### src/rtl/vga_timing_pkg.sv
// Shared raster constants for the VGA timing generator (640x480 @ 60 Hz from 50 MHz)
// and the helper that turns an axis' region widths into its total length.
package vga_timing_pkg;

  localparam int DEF_COUNTER_BITS = 10;
  localparam int DEF_CLK_DIV      = 2;

  localparam int DEF_H_VISIBLE = 640;
  localparam int DEF_H_FRONT   = 16;
  localparam int DEF_H_SYNC    = 96;
  localparam int DEF_H_BACK    = 48;

  localparam int DEF_V_VISIBLE = 480;
  localparam int DEF_V_FRONT   = 10;
  localparam int DEF_V_SYNC    = 2;
  localparam int DEF_V_BACK    = 33;

  function automatic int axis_total(input int visible, input int front,
                                    input int sync, input int back);
    return visible + front + sync + back;
  endfunction

  localparam int DEF_H_TOTAL      = axis_total(DEF_H_VISIBLE, DEF_H_FRONT, DEF_H_SYNC, DEF_H_BACK);
  localparam int DEF_V_TOTAL      = axis_total(DEF_V_VISIBLE, DEF_V_FRONT, DEF_V_SYNC, DEF_V_BACK);
  localparam int DEF_H_SYNC_START = DEF_H_VISIBLE + DEF_H_FRONT;
  localparam int DEF_H_SYNC_END   = DEF_H_SYNC_START + DEF_H_SYNC;
  localparam int DEF_V_SYNC_START = DEF_V_VISIBLE + DEF_V_FRONT;
  localparam int DEF_V_SYNC_END   = DEF_V_SYNC_START + DEF_V_SYNC;

endpackage

### src/rtl/vga_axis_counter.sv
// One raster axis: wrapping position counter with registered visible and sync flags
// that always describe the current count.
module vga_axis_counter
  import vga_timing_pkg::*;
#(
  parameter int BITS    = DEF_COUNTER_BITS,
  parameter int VISIBLE = DEF_H_VISIBLE,
  parameter int FRONT   = DEF_H_FRONT,
  parameter int SYNC    = DEF_H_SYNC,
  parameter int BACK    = DEF_H_BACK
) (
  input  logic            clk,
  input  logic            rst_n,
  input  logic            advance,
  output logic [BITS-1:0] count,
  output logic            active,
  output logic            sync_n,
  output logic            terminal
);

  localparam int TOTAL = axis_total(VISIBLE, FRONT, SYNC, BACK);
  localparam logic [BITS-1:0] LAST_L       = BITS'(TOTAL - 1);
  localparam logic [BITS-1:0] VISIBLE_L    = BITS'(VISIBLE);
  localparam logic [BITS-1:0] SYNC_START_L = BITS'(VISIBLE + FRONT);
  localparam logic [BITS-1:0] SYNC_END_L   = BITS'(VISIBLE + FRONT + SYNC);

  logic [BITS-1:0] count_r;
  logic [BITS-1:0] count_nxt_s;
  logic            active_r;
  logic            sync_n_r;
  logic            terminal_s;

  assign terminal_s = (count_r == LAST_L);

  // Next position: wrap after the last count, otherwise step by one.
  always_comb begin
    count_nxt_s = {BITS{1'b0}};
    if (terminal_s) begin
      count_nxt_s = {BITS{1'b0}};
    end else begin
      count_nxt_s = count_r + {{(BITS-1){1'b0}}, 1'b1};
    end
  end

  // Flags are computed from the next count so they change on the same edge as the count.
  always_ff @(posedge clk or negedge rst_n) begin
    if (!rst_n) begin
      count_r  <= LAST_L;
      active_r <= 1'b0;
      sync_n_r <= 1'b1;
    end else if (advance) begin
      count_r  <= count_nxt_s;
      active_r <= (count_nxt_s < VISIBLE_L);
      sync_n_r <= !((count_nxt_s >= SYNC_START_L) && (count_nxt_s < SYNC_END_L));
    end
  end

  assign count    = count_r;
  assign active   = active_r;
  assign sync_n   = sync_n_r;
  assign terminal = terminal_s;

endmodule

### src/rtl/vga_timing_gen.sv
// VGA raster timing generator: pixel-rate divider feeding cascaded horizontal and
// vertical axis counters, with registered bright, sync, pixel-enable and frame-start.
module vga_timing_gen
  import vga_timing_pkg::*;
#(
  parameter int COUNTER_BITS = DEF_COUNTER_BITS,
  parameter int CLK_DIV      = DEF_CLK_DIV,
  parameter int H_VISIBLE    = DEF_H_VISIBLE,
  parameter int H_FRONT      = DEF_H_FRONT,
  parameter int H_SYNC       = DEF_H_SYNC,
  parameter int H_BACK       = DEF_H_BACK,
  parameter int V_VISIBLE    = DEF_V_VISIBLE,
  parameter int V_FRONT      = DEF_V_FRONT,
  parameter int V_SYNC       = DEF_V_SYNC,
  parameter int V_BACK       = DEF_V_BACK
) (
  input  logic                    clk,
  input  logic                    rst_n,
  output logic [COUNTER_BITS-1:0] h_count,
  output logic [COUNTER_BITS-1:0] v_count,
  output logic                    bright,
  output logic                    hsync_n,
  output logic                    vsync_n,
  output logic                    pix_en,
  output logic                    frame_start
);

  localparam int DIV_BITS = (CLK_DIV > 1) ? $clog2(CLK_DIV) : 1;
  localparam logic [DIV_BITS-1:0]     DIV_LAST_L  = DIV_BITS'(CLK_DIV - 1);
  localparam logic [COUNTER_BITS-1:0] H_VIS_M1_L  = COUNTER_BITS'(H_VISIBLE - 1);
  localparam logic [COUNTER_BITS-1:0] V_VIS_M1_L  = COUNTER_BITS'(V_VISIBLE - 1);

  logic [DIV_BITS-1:0]     div_r;
  logic                    advance_s;
  logic                    v_en_s;
  logic [COUNTER_BITS-1:0] h_count_s;
  logic [COUNTER_BITS-1:0] v_count_s;
  logic                    h_active_s, v_active_s;
  logic                    h_term_s, v_term_s;
  logic                    h_next_active_s, v_next_active_s;
  logic                    bright_r, pix_en_r, frame_start_r;

  assign advance_s = (div_r == DIV_LAST_L);
  assign v_en_s    = advance_s & h_term_s;

  vga_axis_counter #(
    .BITS(COUNTER_BITS), .VISIBLE(H_VISIBLE), .FRONT(H_FRONT), .SYNC(H_SYNC), .BACK(H_BACK)
  ) u_h_axis (
    .clk(clk), .rst_n(rst_n), .advance(advance_s),
    .count(h_count_s), .active(h_active_s), .sync_n(hsync_n), .terminal(h_term_s)
  );

  vga_axis_counter #(
    .BITS(COUNTER_BITS), .VISIBLE(V_VISIBLE), .FRONT(V_FRONT), .SYNC(V_SYNC), .BACK(V_BACK)
  ) u_v_axis (
    .clk(clk), .rst_n(rst_n), .advance(v_en_s),
    .count(v_count_s), .active(v_active_s), .sync_n(vsync_n), .terminal(v_term_s)
  );

  // Visibility of the position after this edge: a wrap lands on 0 (visible); otherwise
  // visibility persists until the last visible count is left.
  always_comb begin
    h_next_active_s = h_term_s || (h_active_s && (h_count_s != H_VIS_M1_L));
    v_next_active_s = v_active_s;
    if (v_en_s) begin
      v_next_active_s = v_term_s || (v_active_s && (v_count_s != V_VIS_M1_L));
    end else begin
      v_next_active_s = v_active_s;
    end
  end

  // Pixel divider and the registered per-pixel outputs.
  always_ff @(posedge clk or negedge rst_n) begin
    if (!rst_n) begin
      div_r         <= {DIV_BITS{1'b0}};
      bright_r      <= 1'b0;
      pix_en_r      <= 1'b0;
      frame_start_r <= 1'b0;
    end else begin
      div_r         <= advance_s ? {DIV_BITS{1'b0}} : div_r + {{(DIV_BITS-1){1'b0}}, 1'b1};
      pix_en_r      <= advance_s;
      frame_start_r <= advance_s & h_term_s & v_term_s;
      if (advance_s) begin
        bright_r <= h_next_active_s & v_next_active_s;
      end
    end
  end

  assign h_count     = h_count_s;
  assign v_count     = v_count_s;
  assign bright      = bright_r;
  assign pix_en      = pix_en_r;
  assign frame_start = frame_start_r;

endmodule
### config.mk
export PLATFORM = ihp-sg13g2
export DESIGN_NAME = vga_timing_gen
export DESIGN_NICKNAME = d
export VERILOG_FILES = /design/src/rtl/vga_timing_pkg.sv /design/src/rtl/vga_axis_counter.sv /design/src/rtl/vga_timing_gen.sv
export SDC_FILE = /design/constraint.sdc
export NUM_CORES = 1
export LEC_CHECK = 0
export ABC_AREA = 1
export BUFFER_PORTS_ARGS = -buffer_cell sg13g2_buf_2
export CORE_MARGIN = 20
export CORE_UTILIZATION = 40
export CTS_CLUSTER_SIZE = 4
export DETAILED_ROUTE_END_ITERATION = 7
export MAX_ROUTING_LAYER = Metal4
export RECOVER_POWER = 50
export SETUP_SLACK_MARGIN = 0.05
export SYNTH_ARGS = -nofsm -noshare
export SYNTH_HDL_FRONTEND = slang
export SYNTH_SLANG_ARGS = --single-unit
### constraint.sdc
create_clock -name clk -period 2.3 [get_ports clk]
set_input_delay 0 -clock clk [delete_from_list [all_inputs] [get_ports clk]]
set_output_delay 0 -clock clk [all_outputs]
set_load 0.02 [all_outputs]
Word level (Yosys, flattened, before mapping). Cells that the tools add are included.

Flip-flop bits (word level): 28. Input port bits: 2. Output and inout bits: 25. Word-level logic and storage cells: 38.

Add/sub/neg operators: 3. Magnitude comparators: 6. Eq/ne operators: 4. Mux-type cells: 4. Bitwise logic cells: 3. Reductions and logical operators: 8.

Operator list (number): $add A10 B1 Y10 const B (2); $eq A10 B10 Y1 const B (2); $lt A10 B10 Y1 const B (2); $lt A10 B9 Y1 const B (2); $mux W10 (2); $ge A10 B10 Y1 const B (1); $ge A10 B9 Y1 const B (1); $ne A10 B10 Y1 const B (1); $ne A10 B9 Y1 const B (1); $logic_and A1 B1 Y1 (4); $and A1 B1 Y1 (3); $logic_not A1 Y1 (2); $logic_or A1 B1 Y1 (2); $mux W1 (2); $add A1 B1 Y1 const B (1).

Depth between registers and ports, before layout. Gate-level depths: netlist of run 1.

Depth after elaboration: 5. Mapped depth: 11. Mapped depth without buffers: 11.

Modules after synthesis. From an unflattened synthesis of run 1, not the netlist that was laid out.

Cell total of the unflattened synthesis: 190. Area total of the unflattened synthesis: 2772.4 µm².

Modules (own cells, without submodules): vga_axis_counter (u_h_axis) (instances 1, cells an instance 84, area each 1202.9 µm², sequential area each 587.9 µm²); vga_axis_counter (u_v_axis) (instances 1, cells an instance 72, area each 1143.0 µm², sequential area each 587.9 µm²); vga_timing_gen (instances 1, cells an instance 34, area each 426.4 µm², sequential area each 196.0 µm²).

Worst setup path after synthesis of run 1. OpenSTA, ideal clock, no wires.

Path kind: reg2reg. Start: register u_h_axis.count_r[9], in the netlist u_h_axis.count[9]. End: register u_v_axis.count_r[0], in the netlist u_v_axis.count[0]. Setup time: 127 ps. Data arrival time: 997 ps. Data required time: 2173 ps. Slack: 1177 ps. Stages on the path, launching flop included: 11. Buffers on the path: 1. Period minus slack after synthesis: 1123 ps. Cells stage by stage: dfrbpq_1 -> inv_8 -> nand2_2 -> nor2_2 -> nand3_1 -> nor2_2 -> inv_2 -> nor2_2 -> buf_8 -> nand3_1 -> o21ai_1.

Longest elaborated chain between the ends: 2.

RTL lines: start, declared (line vga_axis_counter.sv:27) `logic [BITS-1:0] count_r;`; start signal, assigned (line vga_axis_counter.sv:52) `count_r <= count_nxt_s;`; $eq A10 B10 Y1 (line vga_axis_counter.sv:33) `assign terminal_s = (count_r == LAST_L);`; $and A1 B1 Y1 (line vga_timing_gen.sv:44) `assign v_en_s = advance_s & h_term_s;`; end signal, assigned (line vga_axis_counter.sv:52); end, declared (line vga_axis_counter.sv:27).

No other way between the ends. A chain may end at the register's enable or synchronous reset.

Final worst setup path of run 1.
Start: register u_h_axis.count_r[9], in the netlist u_h_axis.count[9]. End: register bright_r, in the netlist bright.

Longest elaborated chain between the ends: 4. Elaborated cells on any way between the ends: 7. Classes of those cells: eq/ne (2); mux (1); bitwise (2); reduce/logical (2).

RTL lines: $eq A10 B10 Y1 / $ne A10 B10 Y1 (equally long branches) (line vga_axis_counter.sv:33, vga_timing_gen.sv:63); $and A1 B1 Y1 / $logic_and A1 B1 Y1 (equally long branches) (line vga_timing_gen.sv:44, vga_timing_gen.sv:63); $mux W1 / $logic_or A1 B1 Y1 (equally long branches) (line vga_timing_gen.sv:65, vga_timing_gen.sv:63); $and A1 B1 Y1 * (line vga_timing_gen.sv:84) `bright_r <= h_next_active_s & v_next_active_s;`; end signal, assigned (line vga_timing_gen.sv:84); end, declared (line vga_timing_gen.sv:41) `logic bright_r, pix_en_r, frame_start_r;`.

Mark *: on every way between the ends. The rest lies on a longest branch, timed or not.

==> results.md, run 1 <==
* Die extent in x at approximately 120 µm
* Combinational family with the most area after synthesis: simple AND/OR/NAND/NOR gates
* Slew headroom at 0.907
* CTS max path bufs at 2
* Drt drc at 0
* DIE AREA at 0.0149 mm²
* Power Dens Cells at 273 mW/mm²
* Final period util at 0.583
* CP max FO at 8
* # Post-CTS Setup Buffers at 0
* Synth cell types at 27
* Vias in the first global route at 1262
* Metal4 wire len at about 81 µm
* Starting Density at 0.417
* Simple-gate share of the synthesized area at 0.302
* DRT iter0 DRCs at 41
* CTS root buf: buf_4
* Critical setup path kind: flip-flop to flip-flop
* CP endpoint kind: flip-flop
* Sequential cell area at 0.00137 mm²
* DR vias/cell at around 5.5
* Final non-filler cell total at 214
* #FFs+latches synth at 28
* Gr usage total at 0.0632
* Placed cells at approximately 210
* Std cell rows at 21
* RR Endpoint: bright$_DFFE_PN0P_
* Tapcell count at 0
* Setup TNS at 0 ns
* Top layer in use: Metal4
* CTS resizes at 0
* Total power at 818 µW
* Net Count, Synth at 179
* Worst Max-Slew Pin Slew at 0.234 ns
* XOR/XNOR Fraction of Synth Area at 0.0591
* # fillers at 411
* Final min period at 1.34 ns
* Port bufs at 26
* Clk_skew at 0.00543 ns
* Multi-input gate area at 0.00114 mm²
* First-pass GRT wire length at 7.36 mm
* Yosys warnings at 1
* Nets at 218
* Final Setup Violations at 0
* CTS buffer count at 5
* TritonCTS clock tree: done
* Number of I/O pins at 27
* Post-detail-place hpwl at around 3.6 mm
* ANT nets after route at 0
* Initial antenna violation count at 0
* R2R setup slack at 0.96 ns
* H-tree depth at 2
* Mapped Avg Cell Area at 15.3 µm²
* FF-to-FF path depth at 12
* Finished Core Util at 0.463
* Crit path DAT at 1.42 ns
* CORE AREA at 0.00648 mm²
* Wl on Metal2 at around 2.4 mm
* Metal3 wire len at 2.03 mm
* Placer congestion estimate at 0.622
* GRT overflow at 0
* WL/cell at 21.1 µm
* Antenna cells at 0
* Status: finished, final reports clean
* Setup crit start kind: flip-flop
* WP data required at 2.38 ns
* Sequential area share after synthesis at 0.508
* Syn Std Cell Area at 0.00270 mm²
* Post-synthesis compound-gate area fraction at 0.0538
* Drt total wl at around 4.5 mm
* Synth Instances at between 150 and 200
* Clock insertion delay at the later pin of the skew report at 0.19 ns
* Final hold vios at 0
* DR pass1 iterations at 4
* Clk sinks at 28
* Hold buffers post-CTS at 0
* MaxCap Viol Count at 0
* Chip height at approximately 120 µm
* Commonest non-fill, non-tap cell in the layout: nand2_1
* Pins Over Slew Limit at 0
* DR vias at around 1200
* Peak supply drop at 1030 µV
* RSZ-0062 raised after global routing: no
* Reg clk slew, reported paths at 0.05 ns
* Leak at ~230 nW
* CP Capture Point: bright$_DFFE_PN0P_
* Commonest cells after routing, fill and taps aside: 37 x nand2_1, 28 x dfrbpq_1, 28 x buf_1
* HP Class: input port to asynchronous set/reset pin
* Layout area overhead at 11.0%
* Worst reg2reg path startpoint: u_h_axis.count[9]$_DFFE_PN1P_
* Largest net degree at the start of global routing at 9
* Share of cells above drive strength 1 at 0.126
* Fmax at 746 MHz
* Max-fanout violation count at 0
* Worst Setup SP: u_h_axis.count[9]$_DFFE_PN1P_
* Mux cell area share after synthesis at 0.00672
==> power by group <==
part           switching (mW)  internal (mW)
clock                  0.0971         0.0805
sequential                  0          0.633
combinational         0.00629        0.00103
==> cells by family (layout without fill, tap and decap cells) <==
family                    count (synthesis)  count (layout)
and+or+nand+nor                          95              95
DFF                                      28              28
buffers and inverters                    26              63
AOI/OAI and AO/OA                        16              16
xor gates and xnor gates                 11              11
muxes                                     1               1
==> sequential cells by signal (all words and copies together) (netlist names) <==
name and cells:
u_h_axis.count 10, frame_start 1, pix_en 1, bright 1, u_v_axis.sync_n 1, u_h_axis.active 1, u_v_axis.count 10, u_h_axis.sync_n 1
u_v_axis.active 1, advance_s 1
==> critical path: stages (launching register included) <==
cell	delay [ns]
dfrbpq_1	0.24
inv_8	0.04
nand2_2	0.05
nor2_2	0.04
nand3_1	0.11
nor2_2	0.11
inv_2	0.07
nor2_2	0.14
buf_1	0.19
nand2b_2	0.08
nand2_1	0.05
nand2b_1	0.06
nand2_1	0.03
==> metal layers <==
layer,vias up,global-route usage
Metal2,502,0.112
Metal4,0,0
Metal5,-,-
Metal1,656,-
Metal3,12,0.0738
==> cell type report <==
class,count,share of cell area
Inverter,24,0.0527
Multi-Input combinational cell,123,0.380
Timing Repair Buffer,34,0.0860
Sequential cell,28,0.458
Clock buffer,5,0.0242
==> cells in the mapped netlist <==
cell      instances  area share
a21oi_1           6       0.020
and2_1            1      0.0034
and3_1            2      0.0094
buf_1             1      0.0027
buf_8             1      0.0087
dfrbpq_1         28        0.51
inv_1            18       0.036
inv_2             3      0.0081
inv_4             2      0.0081
inv_8             1      0.0067
mux2_1            1      0.0067
nand2_1          37       0.099
nand2_2           2      0.0081
nand2b_1          2      0.0067
nand2b_2          1      0.0054
nand3_1          17       0.057
nand3b_1          1      0.0047
nand4_1           1      0.0040
nor2_1           16       0.043
nor2_2            6       0.024
nor2b_1           2      0.0067
nor3_1            4       0.013
nor3_2            2       0.012
nor4_1            1      0.0040
o21ai_1          10       0.034
xnor2_1          10       0.054
xor2_1            1      0.0054
==> per-stage QoR <==
stage	hold WS, ns	setup slack (ns)	cell area (µm²)
2_1_floorplan	0.0970	1.18	2700
3_3_place_gp	0.242	1.04	2960
3_5_place_dp	0.244	0.983	2960
4_1_cts	0.0499	0.955	3040
5_1_grt	0.147	0.825	3000
6_report	0.144	0.960	3000
==> worst min-delay path by stage <==
stage / endpoint / cells past startpoint / slack [ns] / from
2_1_floorplan: advance_s$_DFF_PN0_ / 0 / 0.1 / rst_n
3_3_place_gp: frame_start / 1 / 0.24 / frame_start$_DFF_PN0_
3_5_place_dp: frame_start / 1 / 0.24 / frame_start$_DFF_PN0_
4_1_cts: u_v_axis.count[0]$_DFFE_PN0P_ / 1 / 0.05 / rst_n
5_1_grt: u_v_axis.count[4]$_DFFE_PN0P_ / 1 / 0.15 / rst_n
6_report: u_v_axis.count[0]$_DFFE_PN0P_ / 1 / 0.14 / rst_n
No activity file was read; power rests on OpenSTA's default activity.
==> run 2: changes to the inputs <==
==> constraint.sdc (replaced) <==
create_clock -name clk -period 1.15 [get_ports clk]
set_input_delay 0 -clock clk [delete_from_list [all_inputs] [get_ports clk]]
set_output_delay 0 -clock clk [all_outputs]
set_load 0.02 [all_outputs]
==> run 2 against run 1 <==
The flow now finishes with violations (setup timing). Clock-buffer cell count grew 3. First-iteration DRC count shrank 12%. Largest power group unchanged. Non-clock buffer count grew 41. Critical endpoint is now u_h_axis.sync_n$_DFFE_PN1P_. Die area is the same. Register-to-register slack lost 0.99 ns. Wire length grew 16%. Hold slack lost 0.032 ns.
==> results.md, run 2 (synthesis results as in run 1) <==
* CTS buffer count at 5
* Die extent in x at roughly 120 µm
* Commonest non-fill, non-tap cell in the layout: buf_1
* Crit path largest cell delay at 0.19 ns
* TritonCTS clock tree: done
* H-tree depth at 2
* Crit path DAT at 1.26 ns
* Slew headroom at 0.913
* Gr usage total at 0.0697
* Commonest cells after routing, fill and taps aside: 47 x buf_1, 30 x nand2_1, 26 x buf_2
* Metal3 wire len at between 2 and 2.5 mm
* Final Setup Violations at 2
* Largest net degree at the start of global routing at 9
* Worst Max-Slew Pin Slew at 0.218 ns
* DR vias/cell at 5.26
* WL/cell at 20.3 µm
* Status: finished, violations left
* Sequential cell area at 0.00139 mm²
* Power Dens Cells at 478 mW/mm²
* Max-fanout violation count at 0
* Critical setup path kind: flip-flop to flip-flop
* Setup crit start kind: flip-flop
* DR pass1 iterations at 4
* Fmax at 849 MHz
* Clk sinks at 28
* Peak supply drop at 5290 µV
* Drt total wl at 5.24 mm
* Antenna cells at 0
* P_sw at between 200 and 250 µW
* ANT nets after route at 0
* Pins Over Slew Limit at 0
* Hold buffers post-CTS at 0
* Port bufs at 26
* CP max FO at 3
* Internal at between 1 and 1.5 mW
* Share of cells above drive strength 1 at 0.295
* Final hold vios at 0
* Clock insertion delay at the later pin of the skew report at roughly 0.20 ns
* CTS root buf: buf_4
* Final setup margin at -0.0282 ns
* CORE AREA at ~0.0065 mm²
* Nets at 259
* Tapcell count at 0
* Flop pwr share at 0.755
* Starting Density at 0.417
* RSZ-0062 raised after global routing: yes
* HP Class: input port to asynchronous set/reset pin
* Std cell rows at 21
* DR vias at between 1000 and 1500
* Number of I/O pins at 27
* Pre-CTS setup slack at -0.0159 ns
* Violated checks: setup timing
* Wl on Metal2 at 3.01 mm
* Vias in the first global route at 1364
* DRT iter0 DRCs at 36
* Total power at between 1.5 and 2 mW
* # fillers at 374
* MaxCap Viol Count at 0
* Comb pwr share at 0.010
* Initial antenna violation count at 0
* CP endpoint kind: flip-flop
* DIE AREA at 0.0149 mm²
* Multi-input gate area at 0.00120 mm²
* Worst path slowest cell: dfrbpq_2
* Drt drc at 0
* CTS max path bufs at 2
* Chip height at 122 µm
* Clock share of power at 0.235
* Reg clk slew, reported paths at 0.05 ns
* WP data required at 1.23 ns
* Final min period at 1.18 ns
* Metal4 wire len at 55 µm
* Clk_skew at 0.00359 ns
* First-pass GRT wire length at 8.22 mm
* Switch share at 0.130
* Placer congestion estimate at 0.608
* R2R setup slack at -0.03 ns
* GRT overflow at 0
* Crit-path cells: nor2_2, nand3_1, buf_4, buf_8, nor2_2, xnor2_1, a21oi_2, nor2b_2, nand2_1, nand2_1
* Post-detail-place hpwl at 3.86 mm
* Leak at 205 nW
* Final period util at 1.02
* Layout area overhead at 30.0%
-- run 2: worst paths after layout --
path	startpoint	end	depth (start not counted)
min reg2reg	u_v_axis.sync_n$_DFFE_PN1P_	u_v_axis.sync_n$_DFFE_PN1P_	2
max reg2reg	u_h_axis.count[2]$_DFFE_PN1P_	u_h_axis.sync_n$_DFFE_PN1P_	10
min in group clk	u_v_axis.sync_n$_DFFE_PN1P_	u_v_axis.sync_n$_DFFE_PN1P_	2
max	u_h_axis.count[2]$_DFFE_PN1P_	u_h_axis.sync_n$_DFFE_PN1P_	10
max in group asynchronous	rst_n	u_h_axis.count[7]$_DFFE_PN0P_	2
min	rst_n	u_v_axis.count[0]$_DFFE_PN0P_	1
-- run 2: per-layer routing --
metal | share of wire | track usage
Metal2 | 0.57 | 0.127
Metal3 | 0.42 | 0.0790
Metal4 | 0.010 | 0
Metal5 | 0 | -
-- run 2: power groups by stage --
stage	clock network, mW	registers (mW)	logic [mW]
final	0.395	1.27	0.0160
after detailed placement	0	1.28	0.0170
after global placement	0	1.28	0.0168
after global routing	0.444	1.26	0.0182
after CTS	0.414	1.27	0.0174
after floorplan	0	1.28	0.0000174
-- run 2: final cells by class --
class	count	area share
Timing Repair Buffer	75	0.189
Sequential cell	28	0.395
Inverter	24	0.0481
Multi-Input combinational cell	123	0.341
Clock buffer	8	0.0269
-- run 2: metrics by stage --
stage / instances / hold WS (ns) / util / instance area (µm²) / TNS [ns]
6_report: 258 / 0.112 / 0.542 / 3510 / -0.0463
5_1_grt: 258 / 0.119 / 0.542 / 3510 / -1.10
4_1_cts: 250 / 0.0359 / 0.514 / 3330 / 0
3_5_place_dp: 226 / 0.242 / 0.480 / 3110 / -0.0281
3_3_place_gp: 226 / 0.243 / 0.480 / 3110 / 0
2_1_floorplan: 177 / 0.0970 / - / 2710 / 0
-- run 2: critical path, delay by kind of cell, from the launching register on --
family          cells  cell delay (ns)
simple gates        6             0.48
flops               1             0.19
buf+inv             2             0.17
xor+xnor            1             0.11
compound gates      1             0.10
-- run 2: what timing repair did --
action,CTS,global route
resized for setup,2,26
setup endpoints to repair,10,17
pin swaps,6,10
setup buffers,17,8
gates cloned,0,0
==> run 3: changes to the inputs <==
--- a/config.mk
+++ b/config.mk
@@ -8,12 +8,13 @@
 export ABC_AREA = 1
 export BUFFER_PORTS_ARGS = -buffer_cell sg13g2_buf_2
 export CORE_MARGIN = 20
-export CORE_UTILIZATION = 40
+export CORE_UTILIZATION = 25
 export CTS_CLUSTER_SIZE = 4
 export DETAILED_ROUTE_END_ITERATION = 7
 export MAX_ROUTING_LAYER = Metal4
 export RECOVER_POWER = 50
 export SETUP_SLACK_MARGIN = 0.05
+export SKIP_CTS_REPAIR_TIMING = 1
 export SYNTH_ARGS = -nofsm -noshare
 export SYNTH_HDL_FRONTEND = slang
 export SYNTH_SLANG_ARGS = --single-unit
==> run 3 against run 2 <==
The run now ends clean. Wire length down 0.74%. Die area up 39%. Design area down 4.0%. Largest power group unchanged. Critical path depth up 1.
==> results.md, run 3 (synthesis results as in run 1) <==
* Layout area overhead at 24.8%
* Largest net degree at the start of global routing at 9
* CTS buffer count at 5
* Initial antenna violation count at 0
* Total power at 1.69 mW
* DRT iter0 DRCs at 18
* First-pass GRT wire length at just under 8 mm
* Final hold vios at 0
* Worst path slowest cell: dfrbpq_2
* # fillers at 705
* Leak at roughly 440 nW
* Status: finished, final reports clean
* Clk sinks at 28
* Drt drc at 0
* GRT overflow at 0
* CTS root buf: buf_4
* Die extent in x at 144 µm
* Share of cells above drive strength 1 at 0.260
* MaxCap Viol Count at 0
* Crit path DAT at 1.18 ns
* Post-detail-place hpwl at 3.95 mm
* Critical setup path kind: flip-flop to flip-flop
* DIE AREA at 0.0207 mm²
* Crit-path cells: inv_8, nand2_2, nor2_2, nand3_1, nor2_2, inv_2, buf_1, a21oi_2, nor2b_1, nand2_1, nand2_1
* CP max FO at 5
* Post-DP Area at 0.00307 mm²
* Placer congestion estimate at 0.608
* Setup crit start kind: flip-flop
* Power Dens Cells at ~500 mW/mm²
* Commonest non-fill, non-tap cell in the layout: buf_1
* Gr usage total at 0.0466
* CTS max path bufs at 2
* Slew headroom at 0.900
* WP data required at between 1 and 1.5 ns
* Pins Over Slew Limit at 0
* Setup TNS at 0 ns
* Reg clk slew, reported paths at ~0.05 ns
* Final min period at between 1 and 1.5 ns
* Clock insertion delay at the later pin of the skew report at ~0.20 ns
* Std cell rows at 26
* Final Setup Violations at 0
* Sequential cell area at 0.00139 mm²
* DR vias at 1327
* WL/cell at ~21 µm
* TritonCTS clock tree: done
* Max-fanout violation count at 0
* HP Class: input port to asynchronous set/reset pin
* CP endpoint kind: flip-flop
* Tapcell count at 0
* CORE AREA at 0.0102 mm²
* Vias in the first global route at 1355
* Fmax at 915 MHz
* Starting Density at 0.265
* ANT nets after route at 0
* Nets at 251
* Final period util at 0.950
* Peak supply drop at 8280 µV
* Port bufs at 26
* CP delay by family, top: simple AND/OR/NAND/NOR gates
* Buf/Inv on CP at 3
* Worst Max-Slew Pin Slew at about 0.25 ns
* H-tree depth at 2
* Multi-input gate area at between 0.001 and 0.0015 mm²
* Finished Core Util at 0.331
* Antenna cells at 0
* Crit path largest cell delay at around 0.22 ns
* Chip height at 144 µm
* Commonest cells after routing, fill and taps aside: 45 x buf_1, 33 x nand2_1, 22 x buf_2
* RSZ-0062 raised after global routing: yes
* Number of I/O pins at 27
* Drt total wl at roughly 5.2 mm
* Final Cell Area at 0.00337 mm²
* DR vias/cell at 5.31
* Clk_skew at 0.00187 ns
* DR pass1 iterations at 4
==> run 3: cell types whose count changed in the layout (fill, tap and decap cells not counted), moves of 2 or more <==
cell	change
nor3_1	+2
nand2_1	+3
buf_8	-4
buf_2	-4
nand2_2	-3
buf_4	+2
nor3_2	-2
buf_1	-2
==> run 3: layout make-up <==
type,instances,share of cell area
timing repair buffer,67,0.163
multi-input combinational,123,0.350
inverter,24,0.0479
clock buffer,8,0.0280
sequential,28,0.411
==> run 3: layer usage <==
| layer | vias to the layer above | part of all wire | track usage | wire (µm) |
|---|---|---|---|---|
| Metal1 | 733 | - | - | - |
| Metal2 | 583 | 0.53 | 0.0724 | 2770 |
| Metal3 | 11 | 0.46 | 0.0627 | 2410 |
| Metal4 | 0 | 0.0052 | 0 | 27 |
| Metal5 | - | 0 | - | 0 |
==> run 3: power by group <==
group / internal [mW] / switching, mW
clock network: 0.191 / 0.217
registers: 1.27 / 0
logic: 0.00206 / 0.0133
==> run 3: path summary, 6_finish.rpt <==
kind | endpoint | cells past startpoint | slack [ns] | start
max in group asynchronous | u_h_axis.count[7]$_DFFE_PN0P_ | 2 | 0.73 | rst_n
worst max-delay path | u_h_axis.sync_n$_DFFE_PN1P_ | 11 | 0.06 | u_h_axis.count[9]$_DFFE_PN1P_
worst min-delay path | u_v_axis.count[1]$_DFFE_PN0P_ | 1 | 0.10 | rst_n
min in group clk | bright$_DFFE_PN0P_ | 2 | 0.30 | bright$_DFFE_PN0P_
worst min register to register | bright$_DFFE_PN0P_ | 2 | 0.30 | bright$_DFFE_PN0P_
worst max register to register | u_h_axis.sync_n$_DFFE_PN1P_ | 11 | 0.06 | u_h_axis.count[9]$_DFFE_PN1P_
==> run 3: metrics by stage <==
stage / hold slack (ns) / setup WS [ns] / std cells
CTS: 0.0291 / -0.00833 / 231
global placement: 0.232 / 0.00323 / 223
floorplan: 0.0970 / 0.0467 / 177
detailed placement: 0.240 / 0.0200 / 223
finish: 0.104 / 0.0572 / 250
global route: 0.107 / -0.0537 / 250
==> run 3: worst reg2reg max path: cells and delay by family, from the launching register on <==
family,cells,stage delay [ns]
buffers and inverters,3,0.18
and+or+nand+nor,7,0.46
DFF,1,0.22
AOI/OAI and AO/OA,1,0.10
